<file path="config.mk">
export PLATFORM = asap7
export DESIGN_NAME = debounce_multi_us
export DESIGN_NICKNAME = d
export VERILOG_FILES = /design/src/rtl/debounce_multi_us_pkg.sv /design/src/rtl/debounce_multi_us_channel.sv /design/src/rtl/debounce_multi_us.sv
export SDC_FILE = /design/constraint.sdc
export NUM_CORES = 1
export LEC_CHECK = 0
export ABC_AREA = 1
export BUFFER_PORTS_ARGS = -buffer_cell BUFx2_ASAP7_75t_R
export CAP_MARGIN = 20
export CORE_MARGIN = 1
export CORE_UTILIZATION = 50
export CORNER = BC
export CTS_CLUSTER_DIAMETER = 20
export DETAILED_ROUTE_END_ITERATION = 7
export HOLD_SLACK_MARGIN = 12.0
export PLACE_DENSITY = 0.82
export SYNTH_ARGS = -nofsm -noshare
export SYNTH_HDL_FRONTEND = slang
export SYNTH_SLANG_ARGS = --single-unit
</file>
<file path="constraint.sdc">
# times in ps, capacitances in fF
create_clock -name clk -period 140 [get_ports clk]
set_input_delay 28 -clock clk [delete_from_list [all_inputs] [get_ports clk]]
set_output_delay 28 -clock clk [all_outputs]
set_load 10 [all_outputs]
</file>
<file path="src/rtl/debounce_multi_us_pkg.sv">
// Shared helpers for the multi-channel debouncer: debounce length in clocks
// and the counter width needed to hold it.
package debounce_multi_us_pkg;

  // Stable time in clocks, clamped so a zero-length setting still registers once.
  function automatic int debounce_cycles(input int clk_hz, input int us);
    int cyc;
    cyc = (clk_hz / 1_000_000) * us;
    return (cyc < 1) ? 1 : cyc;
  endfunction

  function automatic int cnt_width(input int cycles);
    return (cycles < 1) ? 1 : $clog2(cycles + 1);
  endfunction

endpackage

</file>
<file path="src/rtl/debounce_multi_us_channel.sv">
// Single-channel debouncer: 2-flop synchroniser, stability counter, output bit.
// Latency: 2 + DEBOUNCE_CYCLES clocks for a clean step; no backpressure (free-running).
// DEBOUNCE_GLITCH_CNT_EN adds a saturating 8-bit count of aborted transitions.
module debounce_channel
  import debounce_multi_us_pkg::*;
#(
  parameter int   CLK_FREQ_HZ      = 50_000_000,
  parameter int   DEBOUNCE_TIME_US = 50,
  parameter logic RESET_BIT        = 1'b0
) (
  input  logic clk,
  input  logic reset,
  input  logic signal_in,
  output logic signal_out,
  output logic update
`ifdef DEBOUNCE_GLITCH_CNT_EN
  ,
  output logic [7:0] glitch_count
`endif
);

  localparam int DC = debounce_cycles(CLK_FREQ_HZ, DEBOUNCE_TIME_US);
  localparam int CW = cnt_width(DC);
  localparam logic [CW-1:0] TERM = CW'(DC - 1);

  logic          sync_q1;
  logic          sync_q2;
  logic [CW-1:0] cnt;

  always_ff @(posedge clk or posedge reset) begin
    if (reset) begin
      sync_q1 <= RESET_BIT;
      sync_q2 <= RESET_BIT;
    end else begin
      sync_q1 <= signal_in;
      sync_q2 <= sync_q1;
    end
  end

  // Terminal count always clears the counter, so it can never wrap.
  always_ff @(posedge clk or posedge reset) begin
    if (reset) begin
      cnt        <= '0;
      signal_out <= RESET_BIT;
      update     <= 1'b0;
    end else begin
      update <= 1'b0;
      if (sync_q2 == signal_out) begin
        cnt <= '0;
      end else if (cnt == TERM) begin
        cnt        <= '0;
        signal_out <= sync_q2;
        update     <= 1'b1;
      end else begin
        cnt <= cnt + CW'(1);
      end
    end
  end

`ifdef DEBOUNCE_GLITCH_CNT_EN
  // A nonzero count with sync back at the output level is an aborted transition.
  always_ff @(posedge clk or posedge reset) begin
    if (reset) begin
      glitch_count <= '0;
    end else if ((sync_q2 == signal_out) && (cnt != '0) && (glitch_count != 8'hFF)) begin
      glitch_count <= glitch_count + 8'd1;
    end
  end
`endif

endmodule

</file>
<file path="src/rtl/debounce_multi_us.sv">
// N-channel input debouncer with one aggregated change strobe and mask per update.
// Latency: 2 + DEBOUNCE_CYCLES clocks per channel; no backpressure (free-running).
// DEBOUNCE_GLITCH_CNT_EN exposes per-channel 8-bit glitch counters on glitch_count.
module debounce_multi_us
  import debounce_multi_us_pkg::*;
#(
  parameter int                  CHANNELS         = 3,
  parameter int                  CLK_FREQ_HZ      = 50_000_000,
  parameter int                  DEBOUNCE_TIME_US = 50,
  parameter logic [CHANNELS-1:0] RESET_VALUE      = '0
) (
  input  logic                clk,
  input  logic                reset,
  input  logic [CHANNELS-1:0] signal_in,
  output logic [CHANNELS-1:0] signal_out,
  output logic                changed,
  output logic [CHANNELS-1:0] change_mask
`ifdef DEBOUNCE_GLITCH_CNT_EN
  ,
  output logic [CHANNELS*8-1:0] glitch_count
`endif
);

  for (genvar g = 0; g < CHANNELS; g++) begin : g_ch
    debounce_channel #(
      .CLK_FREQ_HZ     (CLK_FREQ_HZ),
      .DEBOUNCE_TIME_US(DEBOUNCE_TIME_US),
      .RESET_BIT       (RESET_VALUE[g])
    ) u_ch (
      .clk       (clk),
      .reset     (reset),
      .signal_in (signal_in[g]),
      .signal_out(signal_out[g]),
      .update    (change_mask[g])
`ifdef DEBOUNCE_GLITCH_CNT_EN
      ,
      .glitch_count(glitch_count[g*8 +: 8])
`endif
    );
  end

  // Mask bits are flops, so the strobe lines up with the new signal_out value.
  assign changed = |change_mask;

endmodule
</file>
==> flow_results.org, run 1 <==
** Run status
- The flow ran to the end, but the final reports show violations.
- Violated checks :: setup timing

** Finish
- Relative to the synthesized area, the layout overhead comes to 35.8%.
- For this run, the post-layout net count is 425.
- Number of filler cells placed in the layout :: roughly 370
- Final antenna diode count :: 0
- Layout cell share with drive strength beyond 1 :: 0.395
- For this run, the share of the core covered by cells in the final layout is 0.699.

** Timing
- Setup repair after global routing could not meet its margin everywhere.
- Final period util :: 1.17
- After layout, the worst setup slack is -24.1 ps.
- Final Critical Period :: between 150 and 200 ps
- Final Max Tran Viols :: 0
- Highest clock rate :: 6100 MHz
- The final hold violation count was 0.
- Worst hold slack :: 10.3 ps
- For the pin with the worst max-slew slack, the measured transition is 88.2 ps.
- Between clock sinks in the finished design, the worst skew comes to roughly 4.6 ps.
- Setup violations remaining at the end of the flow were counted as 40.
- In this run the tightest slew margin relative to its limit is 0.724.

** Global route
- Maximum number of pins on one net before global-route repair :: 49
- Across every metal layer, demand over resource in global routing totals 0.0719.
- After global routing the overflow that remains totals 0.
- Via count of the first global-routing pass :: 2,765
- Wire length of the first global-routing pass :: 1150 um

** Run
- Max-cap violations in this run came to 0.

** Synth
- Area share of fa/ha/maj cells after synthesis :: 0
- For this run, the register share of the synthesized area comes to 0.465.
- Average size of a mapped cell :: approximately 0.14 um^2
- In the post-synthesis netlist, the cell with the most instances is DFFASRHQNx1_ASAP7_75t_R.
- For this run, the number of Yosys warnings is 1.
- In the synthesized netlist the dominant register cell turns out to be DFFASRHQNx1_ASAP7_75t_R.
- Of the total synthesized cell area, the portion taken by XOR and XNOR cells is 0.0328.
- Leading cell types by total area after synthesis :: DFFASRHQNx1_ASAP7_75t_R (46%), NAND2x1_ASAP7_75t_R (7.2%), NOR2x1_ASAP7_75t_R (5.6%)
- After synthesis the netlist holds a flip-flop and latch count of 48.
- By area, the combinational part of the netlist is dominated by simple AND/OR/NAND/NOR gates.
- Synthesized-area fraction occupied by and/or/nand/nor cells :: 0.341
- Post-synth top cells :: DFFASRHQNx1_ASAP7_75t_R (48), INVx1_ASAP7_75t_R (45), NAND2x1_ASAP7_75t_R (32), NOR2x1_ASAP7_75t_R (25), AND3x1_ASAP7_75t_R (20)
- Cell type contributing the most total cell area after synthesis :: DFFASRHQNx1_ASAP7_75t_R
- The share of synthesized area in the top cell type comes to 0.465.
- Synth Cell Area :: 39.1 um^2
- Fraction of registers with async set/reset :: 1.00
- Synthesis produced 272 cells.
- Distinct cell type count after synthesis :: 25
- Compound-gate portion of the synthesized area :: 0.0924

** Clock tree
- TritonCTS clock tree :: done
- The clock passes through at most 2 buffers.
- CTS built an H-tree with a depth of 2.
- After clock tree synthesis, the clock-pin slew on the worst setup and hold paths is 32 ps.
- Total clock buffers created by CTS :: 5
- Clock latency at the later pin of the worst-skew pair :: 41 ps
- Root buffer cell :: BUFx2_ASAP7_75t_R
- Number of sinks handled by clock tree synthesis :: 48

** Worst setup path
- Crit. End Element :: output port
- The worst setup path is of the flop to output port kind.
- In this run the worst path has a maximum fanout of 2.
- Data arrival time of the worst path :: ~140 ps
- In this run the critical register-to-register path is launched from g_ch[0].u_ch.cnt[4].
- Path depth of the worst reg2reg path :: 5
- Critical path launch point :: g_ch[1].u_ch.update
- CP startpoint kind :: flop
- Critical path required time :: 112 ps

** Power and ir drop
- Worst vdd ir :: 4.21 mV
- Static power due to leakage :: 31.5 nW
- In this run the power density over the cells is between 10,000 and 15,000 nW/um^2.
- Overall power consumption after layout is estimated at 0.703 mW.

** Place
- Dpl hpwl :: between 400 and 500 um
- Before CTS, the worst setup slack after placement is -10.3 ps.
- Number of input and output port buffers inserted :: 11
- Gpl congestion :: 0.533

** Floorplanning
- Overall die area :: between 100 and 150 um^2
- The floorplan step set the die width to 10.8 um.
- The die is 10.8 um tall.
- Top-Level Pins :: 12
- Core ar. :: 76.0 um^2
- Num rows :: 32
- The initial utilization of the core area, before any placement, comes to 0.515.

** Drt
- Routed wirelength normalized by instance count :: around 1.4 um
- Detailed Routing Iterations Pass 1 :: 4
- Total Routed Length :: 665 um
- The detailed router finished its first iteration with 48 violations.
- Total via count after detailed routing :: between 2,000 and 3,000
- Remaining DRCs :: 0
- Dividing the detail-routed via count by the number of cells gives 5.62.
- Number of nets with antenna violations after detailed routing :: 0

** Worst hold path
- The path class of the tightest hold or removal check is primary input to async pin.
[path summary, 6_finish.rpt]
path | endpoint | slack (ps)
max | changed | -24
min | g_ch[0].u_ch.cnt[7] | 10
max reg2reg | g_ch[0].u_ch.cnt[7] | -16
min reg2reg | g_ch[2].u_ch.sync_q2 | 31
max in group asynchronous | g_ch[2].u_ch.cnt[9] | 94
min in group clk | g_ch[1].u_ch.sync_q1 | 19
[power by group]
part	total, mW	internal (mW)	switching (mW)	leakage, nW
Clock	0.271	0.113	0.158	0.522
Combinational	0.106	0.0450	0.0607	26.0
Sequential	0.326	0.317	0.00925	4.96
[cell families after synthesis]
| logic type | after synthesis |
|---|---|
| AOI/OAI and AO/OA | 32 |
| xor gates and xnor gates | 8 |
| buffers and inverters | 54 |
| DFF | 48 |
| other | 1 |
| and+or+nand+nor | 129 |
[cell type report]
class | count | area [um^2] | share of cell area
clock buffers | 7 | 0.714 | 0.0134
inverters | 47 | 2.23 | 0.0420
multi-input cells | 169 | 18.8 | 0.353
flip-flops and latches | 48 | 18.2 | 0.342
well taps | 64 | 1.87 | 0.0351
tie cells | 48 | 2.10 | 0.0395
repair buffers | 101 | 9.30 | 0.175
[registers in the layout, indices dropped and copies added, names as in the netlist]
signal / count
g_ch.u_ch.cnt: 36
g_ch.u_ch.signal_out: 3
g_ch.u_ch.sync_q1: 3
g_ch.u_ch.sync_q2: 3
g_ch.u_ch.update: 3
[cell usage in the layout, fill, tap and decap left out, types with 5 or more instances in the layout]
cell type                count
NAND3x1_ASAP7_75t_R          6
AOI21x1_ASAP7_75t_R         16
TIEHIx1_ASAP7_75t_R         48
NOR3x1_ASAP7_75t_R           5
NOR2x1_ASAP7_75t_R          25
NAND2x1_ASAP7_75t_R         29
DFFASRHQNx1_ASAP7_75t_R     48
NOR2x2_ASAP7_75t_R          13
INVx2_ASAP7_75t_R           10
BUFx3_ASAP7_75t_R           75
XOR2x2_ASAP7_75t_R           7
OR4x1_ASAP7_75t_R            6
AND3x1_ASAP7_75t_R          19
BUFx2_ASAP7_75t_R           19
INVx1_ASAP7_75t_R           36
AND2x2_ASAP7_75t_R           7
AO21x1_ASAP7_75t_R           6
NAND2x2_ASAP7_75t_R          9
BUFx6f_ASAP7_75t_R          11
[per-layer routing]
| metal | track usage | wire [um] | vias to the layer above |
|---|---|---|---|
| M4 | 0.0177 | 47 | 17 |
| M7 | 0 | 0 | - |
| M1 | - | - | 1092 |
| M3 | 0.168 | 381 | 116 |
| M6 | 0 | 0 | 0 |
| M5 | 0.0160 | 11 | 0 |
| M2 | 0.144 | 224 | 1493 |
[what timing repair did]
item / CTS / global route
hold buffers: 10 / 0
gates resized for setup: 23 / 11
setup endpoints to repair: 38 / 46
pin swaps: 22 / 11
hold endpoints to repair: 51 / 0
setup buffers: 14 / 7
[per-stage QoR]
| step | std cells | TNS [ps] | instance area, um^2 |
|---|---|---|---|
| 2_1_floorplan | 319 | -220 | 41.5 |
| 3_3_place_gp | 447 | -90.7 | 49.0 |
| 3_5_place_dp | 447 | -143 | 49.0 |
| 4_1_cts | 478 | -353 | 52.3 |
| 5_1_grt | 484 | -605 | 53.2 |
| 6_report | 484 | -405 | 53.2 |
[critical path: stages, from the launching register on]
cell and delay, ps:
DFFASRHQNx1_ASAP7_75t_R 46, INVx1_ASAP7_75t_R 9, OR3x1_ASAP7_75t_R 22, BUFx6f_ASAP7_75t_R 17
Note: power is estimated with default switching activity, not from simulation.
==> run 2, diff against run 1 <==
--- a/config.mk
+++ b/config.mk
@@ -16,3 +16,3 @@
 export HOLD_SLACK_MARGIN = 12.0
-export PLACE_DENSITY = 0.82
+export PLACE_DENSITY = 0.71
 export SYNTH_ARGS = -nofsm -noshare
==> constraint.sdc (replaced) <==
# times in ps, capacitances in fF
create_clock -name clk -period 140 [get_ports clk]
set_input_delay 7 -clock clk [delete_from_list [all_inputs] [get_ports clk]]
set_output_delay 7 -clock clk [all_outputs]
set_load 10 [all_outputs]
==> run 2 against run 1 <==
The flow still finishes with violations (setup timing). Maximum frequency is 7.3% higher. Setup slack better by 11 ps. Power is 1.1% lower. Worst hold slack improved by 10 ps. Sequential cell count did not move. Global-route usage down 0.29 points. Largest cell class unchanged. Highest routed layer unchanged.
==> flow_results.org, run 2 (synthesis results as in run 1) <==
** Run status
- Status :: finished, violations left
- The checks that failed: setup timing.

** Worst hold path
- In this run the worst hold path is classified as primary input to async pin.

** Floorplanning
- The die is 10.8 um tall.
- Core ar. :: 76.0 um^2
- Overall die area :: ~120 um^2
- Top-Level Pins :: 12
- For this configuration, the core starts out at a cell density of 0.515.
- Num rows :: 32
- Die X :: around 11 um

** Finish
- Compared with the post-synthesis result, the final layout area differs by 36.3%.
- The register with the most flip-flops in the final layout is g_ch.u_ch.cnt.
- Max FFs per register :: 36
- Cell area after layout :: 53.3 um^2
- Most common cell after layout, fill and taps aside :: BUFx3_ASAP7_75t_R
- The number of antenna diodes in the final layout is 0.
- The top cell types in the final layout, fill and taps aside, are BUFx3_ASAP7_75t_R (71), DFFASRHQNx1_ASAP7_75t_R (48), TIEHIx1_ASAP7_75t_R (48).
- Layout cell share with drive strength beyond 1 :: 0.405
- At the end of the flow, the number of nets in the layout was 431.

** Worst setup path
- Worst Setup Path Type :: flop to flop
- Flop-to-flop setup slack :: -13 ps
- For this run, the slowest stage of the critical path takes 57 ps.
- CP startpoint kind :: flop
- Critical path required time :: ~170 ps
- Critical Path Most Common Cell :: NAND2x2_ASAP7_75t_R
- In this run the critical register-to-register path is captured at g_ch[0].u_ch.cnt[9].
- Along the worst path, the maximum fanout reaches 7.
- Crit. End Element :: flop
- Critical path destination :: g_ch[0].u_ch.cnt[9]
- Data arrival time of the worst path :: roughly 180 ps
- Among all stages on the critical path, the largest delay is contributed by DFFASRHQNx1_ASAP7_75t_R.
- Path depth of the worst reg2reg path :: 6
- The worst register-to-register path begins at g_ch[0].u_ch.cnt[5].
- The signal on the critical path passes through NOR2x1, NAND2x2, NOR2x2, NAND2x2, BUFx3, AOI21x1.
- Critical path launch point :: g_ch[0].u_ch.cnt[5]

** Global route
- The via count of the first global-routing pass was 2,580.
- Total routing resource utilization after global routing :: 0.0691
- Maximum number of pins on one net before global-route repair :: 28
- Global routing finished with a remaining overflow of 0.
- The first global-routing pass estimated 1080 um of wire.

** Drt
- Total via count after detailed routing :: 2,660
- Remaining DRCs :: 0
- Dividing the detail-routed wire length by the instance count gives 1.31 um.
- Average vias per placed instance :: 5.42
- The count of nets left with antenna violations once routing finished came out at 0.
- After detailed routing, the total wire length is 642 um.
- DRC violation total after the first TritonRoute iteration :: 33
- The first detailed-routing pass ran for 4 iterations.

** Timing
- The tightest hold path in the finished design has a slack of 20.4 ps.
- Post-layout worst setup margin :: -12.9 ps
- Based on the critical path, the design can be clocked at up to 6540 MHz.
- The number of max-slew violations in the final report came to 0.
- In the finished design, the share of the clock period the worst path needs comes to 1.09.
- Final Critical Period :: 153 ps
- Worst clock skew :: 5.17 ps
- Setup violations remaining at the end of the flow were counted as 33.
- Measured against its own limit, the worst slew margin works out to 0.841.
- For the final routed database, the setup TNS stands at -234 ps.
- For the pin with the worst max-slew slack, the measured transition is 50.8 ps.
- Setup repair after global routing could not meet its margin everywhere.
- Hold Fails Final Rpt :: 0

** Clock tree
- CTS saw 48 sinks.
- Clock latency at the later pin of the worst-skew pair :: 41 ps
- Clock-pin transition on the worst setup and hold timing paths :: 32 ps
- Max Buffers Root-to-Sink :: 2
- Total clock buffers created by CTS :: 5
- Number of levels the H-tree was split into :: 2
- Root buffer cell :: BUFx2_ASAP7_75t_R
- TritonCTS clock tree :: done

** Place
- Number of input and output port buffers inserted :: 11
- The congestion estimate from routability-driven global placement came to 0.567.
- Detailed placement finished with a half-perimeter wire length of 491 um.
- After detailed placement, the total cell area comes to just under 50 um^2.

** Power and ir drop
- PwrDens :: 13,000 nW/um^2
- Worst vdd ir :: 4.59 mV
- The design draws approximately 0.70 mW.
- The analysis attributes to cell leakage a power of 31.1 nW.

** Run
- The tool flagged a number of max-cap violations equal to 0.
==> run 2: cell count changes in the layout (fill, tap and decap cells not counted), sizes merged <==
| cell | delta |
|---|---|
| BUF | +7 |
==> run 2: cell type report <==
| class | count | area (um^2) |
|---|---|---|
| tap | 64 | 1.87 |
| sequential | 48 | 18.2 |
| inverter | 47 | 2.23 |
| multi-input combinational | 169 | 18.7 |
| clock buffer | 8 | 0.685 |
| timing repair buffer | 107 | 9.56 |
| tie | 48 | 2.10 |
| fill | 407 | 22.7 |
==> run 2: where the power goes <==
part | switching [mW] | internal (mW)
Clock | 0.156 | 0.0989
Sequential | 0.00975 | 0.317
Combinational | 0.0623 | 0.0510
Total | 0.228 | 0.467
==> run 2: worst min path at each step <==
stage | slack (ps) | from | cells after the start | to
after floorplan | -3 | signal_in[0] | 0 | g_ch[0].u_ch.sync_q1
after global placement | 8 | signal_in[0] | 1 | g_ch[0].u_ch.sync_q1
after detailed placement | 8 | signal_in[2] | 1 | g_ch[2].u_ch.sync_q1
after CTS | 20 | reset | 6 | g_ch[1].u_ch.cnt[2]
after global routing | 19 | reset | 6 | g_ch[1].u_ch.cnt[2]
final | 20 | reset | 6 | g_ch[1].u_ch.cnt[2]
==> run 2: metal layers <==
layer / vias up / track usage / wire (um)
M5: 0 / 0.0135 / 9
M7: - / 0 / 0
M4: 8 / 0.0167 / 35
M3: 95 / 0.157 / 357
M1: 1105 / - / -
M2: 1452 / 0.146 / 240
M6: 0 / 0 / 0
==> run 2: critical path: cells and delay by family, from the launching register on <==
family | cells | cell delay (ps)
buffers and inverters | 1 | 15
and+or+nand+nor | 4 | 56
DFF | 1 | 57
AOI/OAI and AO/OA | 1 | 8
==> run 2: per-stage QoR <==
step | cells | setup WS, ps | util
after floorplan | 319 | -13.9 | -
after global placement | 447 | -7.98 | 0.643
after detailed placement | 447 | -9.97 | 0.643
after CTS | 483 | -12.3 | 0.687
after global routing | 491 | -17.9 | 0.701
final | 491 | -12.9 | 0.701
==> run 2: what timing repair did <==
action,in CTS,in global routing
hold buffers,19,0
endpoints found under the hold margin,51,0
pin swaps,25,23
resized for setup,15,13
setup buffers,9,9
endpoints found under the setup margin,36,41
==> run 3, diff against run 2 <==
CORE_UTILIZATION = 55   (was 50)
PLACE_DENSITY = 0.77   (was 0.71)
==> run 3 against run 2 <==
The flow still finishes with violations (setup timing). Utilization grew 7.2 points. Cell count down 2.2%. Non-clock buffer count is 7 lower. Via count is 1.2% lower. First-iteration DRC count increased by 64%.
==> flow_results.org, run 3 (synthesis results as in run 1) <==
** Run status
- Status :: finished, violations left
- Violated checks :: setup timing

** Timing
- For the finished layout, the period the worst path requires is 154 ps.
- Worst clock skew :: 4.25 ps
- Final Max Tran Viols :: 0
- In the finished design, the share of the clock period the worst path needs comes to 1.10.
- The tightest hold path in the finished design has a slack of 16.2 ps.
- Final number of setup-violating endpoints :: 35
- Across all setup checks in the final design, the least slack found is -13.9 ps.
- RSZ-0062 raised after global routing :: true
- Worst Tran Pin Value :: 65.9 ps
- Hold Fails Final Rpt :: 0
- Static timing analysis puts the maximum clock frequency at 6500 MHz.
- Relative slew slack :: 0.794

** Finish
- After filler insertion, the fill cell instance count of the layout stands at 360.
- Layout cell share with drive strength beyond 1 :: 0.388
- Excluding fillers, the count of instances in the completed layout stands at 480.
- Compared with the post-synthesis result, the final layout area differs by 34.0%.
- Counting flops per register, the top entry is g_ch.u_ch.cnt.
- Commonest non-fill, non-tap cells in the layout :: BUFx3_ASAP7_75t_R (65), DFFASRHQNx1_ASAP7_75t_R (48), TIEHIx1_ASAP7_75t_R (48)
- Max FFs per register :: 36
- Most common cell after layout, fill and taps aside :: BUFx3_ASAP7_75t_R
- Final antenna diode count :: 0
- Count of nets after finishing :: roughly 420

** Drt
- Wires add up to 635 um.
- DRC violation total after the first TritonRoute iteration :: 54
- The routed layout has 2,628 vias.
- Average vias per placed instance :: approximately 5.5
- After detailed routing, the average wire length per cell comes to between 1 and 1.5 um.
- The pre-antenna-repair detailed-routing pass consisted of 3 iterations.
- Number of nets with antenna violations after detailed routing :: 0
- For this run, design rule violations remaining after detail routing come to 0.

** Worst hold path
- Hold/Removal Path Class :: primary input to async pin

** Floorplanning
- Die X :: about 10 um
- Die outline height :: 10.4 um
- For this configuration, the core starts out at a cell density of 0.577.
- Core ar. :: 67.8 um^2
- Num rows :: 30
- For this design the top-level I/O count stands at 12.
- The die covers 109 um^2.

** Global route
- The via count of the first global-routing pass was about 2,700.
- Total routing resource utilization after global routing :: 0.0768
- Maximum number of pins on one net before global-route repair :: 42
- The total overflow left after global routing is 0.
- Wire length of the first global-routing pass :: ~1100 um

** Power and ir drop
- Worst vdd ir :: 4.73 mV
- Power share of the combinational group :: 0.158
- Of the total power, registers draw 0.472.
- For this design the ratio of total power to cell area is 13,200 nW/um^2.
- For this design the static power due to leakage is 30.1 nW.
- Switching Share :: 0.330
- Cell internal power was estimated by the tool at 0.463 mW.
- Total power :: ~0.69 mW
- For this design the total switching power over the nets is 0.228 mW.
- Clock network power share :: 0.370

** Clock tree
- The clock passes through at most 2 buffers.
- Clock latency on the worst-skew pair, taken at its later pin, is 41 ps.
- The H-tree was split into 2 levels.
- Clock-pin transition on the worst setup and hold timing paths :: 31 ps
- Total clock buffers created by CTS :: 5
- Root buffer cell :: BUFx2_ASAP7_75t_R
- Number of sinks handled by clock tree synthesis :: 48
- TritonCTS clock tree :: done

** Worst setup path
- The startpoint identified for the worst register-to-register timing path is g_ch[1].u_ch.cnt[1].
- Worst Setup Path Type :: flop to flop
- For flop-to-flop paths, the worst setup slack is -14 ps.
- Crit. End Element :: flop
- Path depth of the worst reg2reg path :: 5
- Data on the critical path is required at its endpoint by roughly 170 ps.
- Along the worst path, the maximum fanout reaches 7.
- CP startpoint kind :: flop
- Data arrival time of the worst path :: ~180 ps
- In this run the critical register-to-register path is captured at g_ch[1].u_ch.cnt[7].

** Place
- Counting tap cells, the placed design contains a total of 441 instances.
- Dpl hpwl :: 486 um
- At the end of routability-driven placement, the weighted congestion stood at ~0.57.
- Number of input and output port buffers inserted :: 11

** Run
- Max-cap violations :: 0
## run 3: layout make-up
type	count	area (um^2)	share of cell area
tie	48	2.10	0.0400
multi-input combinational	169	18.6	0.356
clock buffer	8	0.685	0.0131
sequential	48	18.2	0.347
inverter	47	2.20	0.0420
tap	60	1.75	0.0334
timing repair buffer	100	8.86	0.169
## run 3: how the worst max path moves through the flow
stage                          end  slack, ps  cells past startpoint                 from
2_1_floorplan  g_ch[1].u_ch.cnt[7]        -14                      5  g_ch[1].u_ch.cnt[0]
3_3_place_gp   g_ch[0].u_ch.cnt[7]         -6                      5  g_ch[0].u_ch.cnt[3]
3_5_place_dp   g_ch[0].u_ch.cnt[7]        -10                      5  g_ch[0].u_ch.cnt[3]
4_1_cts        g_ch[1].u_ch.cnt[8]        -12                      5  g_ch[1].u_ch.cnt[4]
5_1_grt        g_ch[1].u_ch.cnt[8]        -18                      5  g_ch[1].u_ch.cnt[4]
6_report       g_ch[1].u_ch.cnt[7]        -14                      5  g_ch[1].u_ch.cnt[1]
## run 3: power by group through the flow
stage	combinational, mW	sequential [mW]	clock (mW)
finish	0.109	0.327	0.256
global placement	0.0904	0.336	0
global route	0.114	0.328	0.274
floorplan	0.0621	0.339	0
detailed placement	0.0914	0.337	0
CTS	0.106	0.327	0.258
## run 3: worst max-delay path: stages, from the launching register on
cell,delay [ps]
DFFASRHQNx1_ASAP7_75t_R,53
NOR2x2_ASAP7_75t_R,19
NAND2x2_ASAP7_75t_R,19
NOR2x2_ASAP7_75t_R,17
XOR2x2_ASAP7_75t_R,24
NOR2x2_ASAP7_75t_R,7
## run 3: what timing repair did
item	4_1_cts	5_1_grt
gates resized for setup	9	12
setup buffers	6	6
endpoints found under the hold margin	51	0
pin swaps	20	11
endpoints found under the setup margin	33	41
hold buffers	19	0
## run 3: metal layers
layer | vias up | global-route usage | wire length [um]
M2 | 1449 | 0.161 | 232
M4 | 9 | 0.0192 | 38
M1 | 1091 | - | -
M7 | - | 0 | 0
M6 | 0 | 0 | 0
M5 | 0 | 0.0154 | 7
M3 | 79 | 0.174 | 357
## run 3: through the flow
step | util | setup WS [ps] | TNS, ps | area, um^2
floorplan | - | -13.9 | -220 | 41.5
global placement | 0.718 | -6.26 | -65.3 | 48.7
detailed placement | 0.718 | -10.4 | -124 | 48.7
CTS | 0.760 | -12.2 | -216 | 51.5
global route | 0.774 | -17.7 | -414 | 52.4
finish | 0.774 | -13.9 | -236 | 52.4
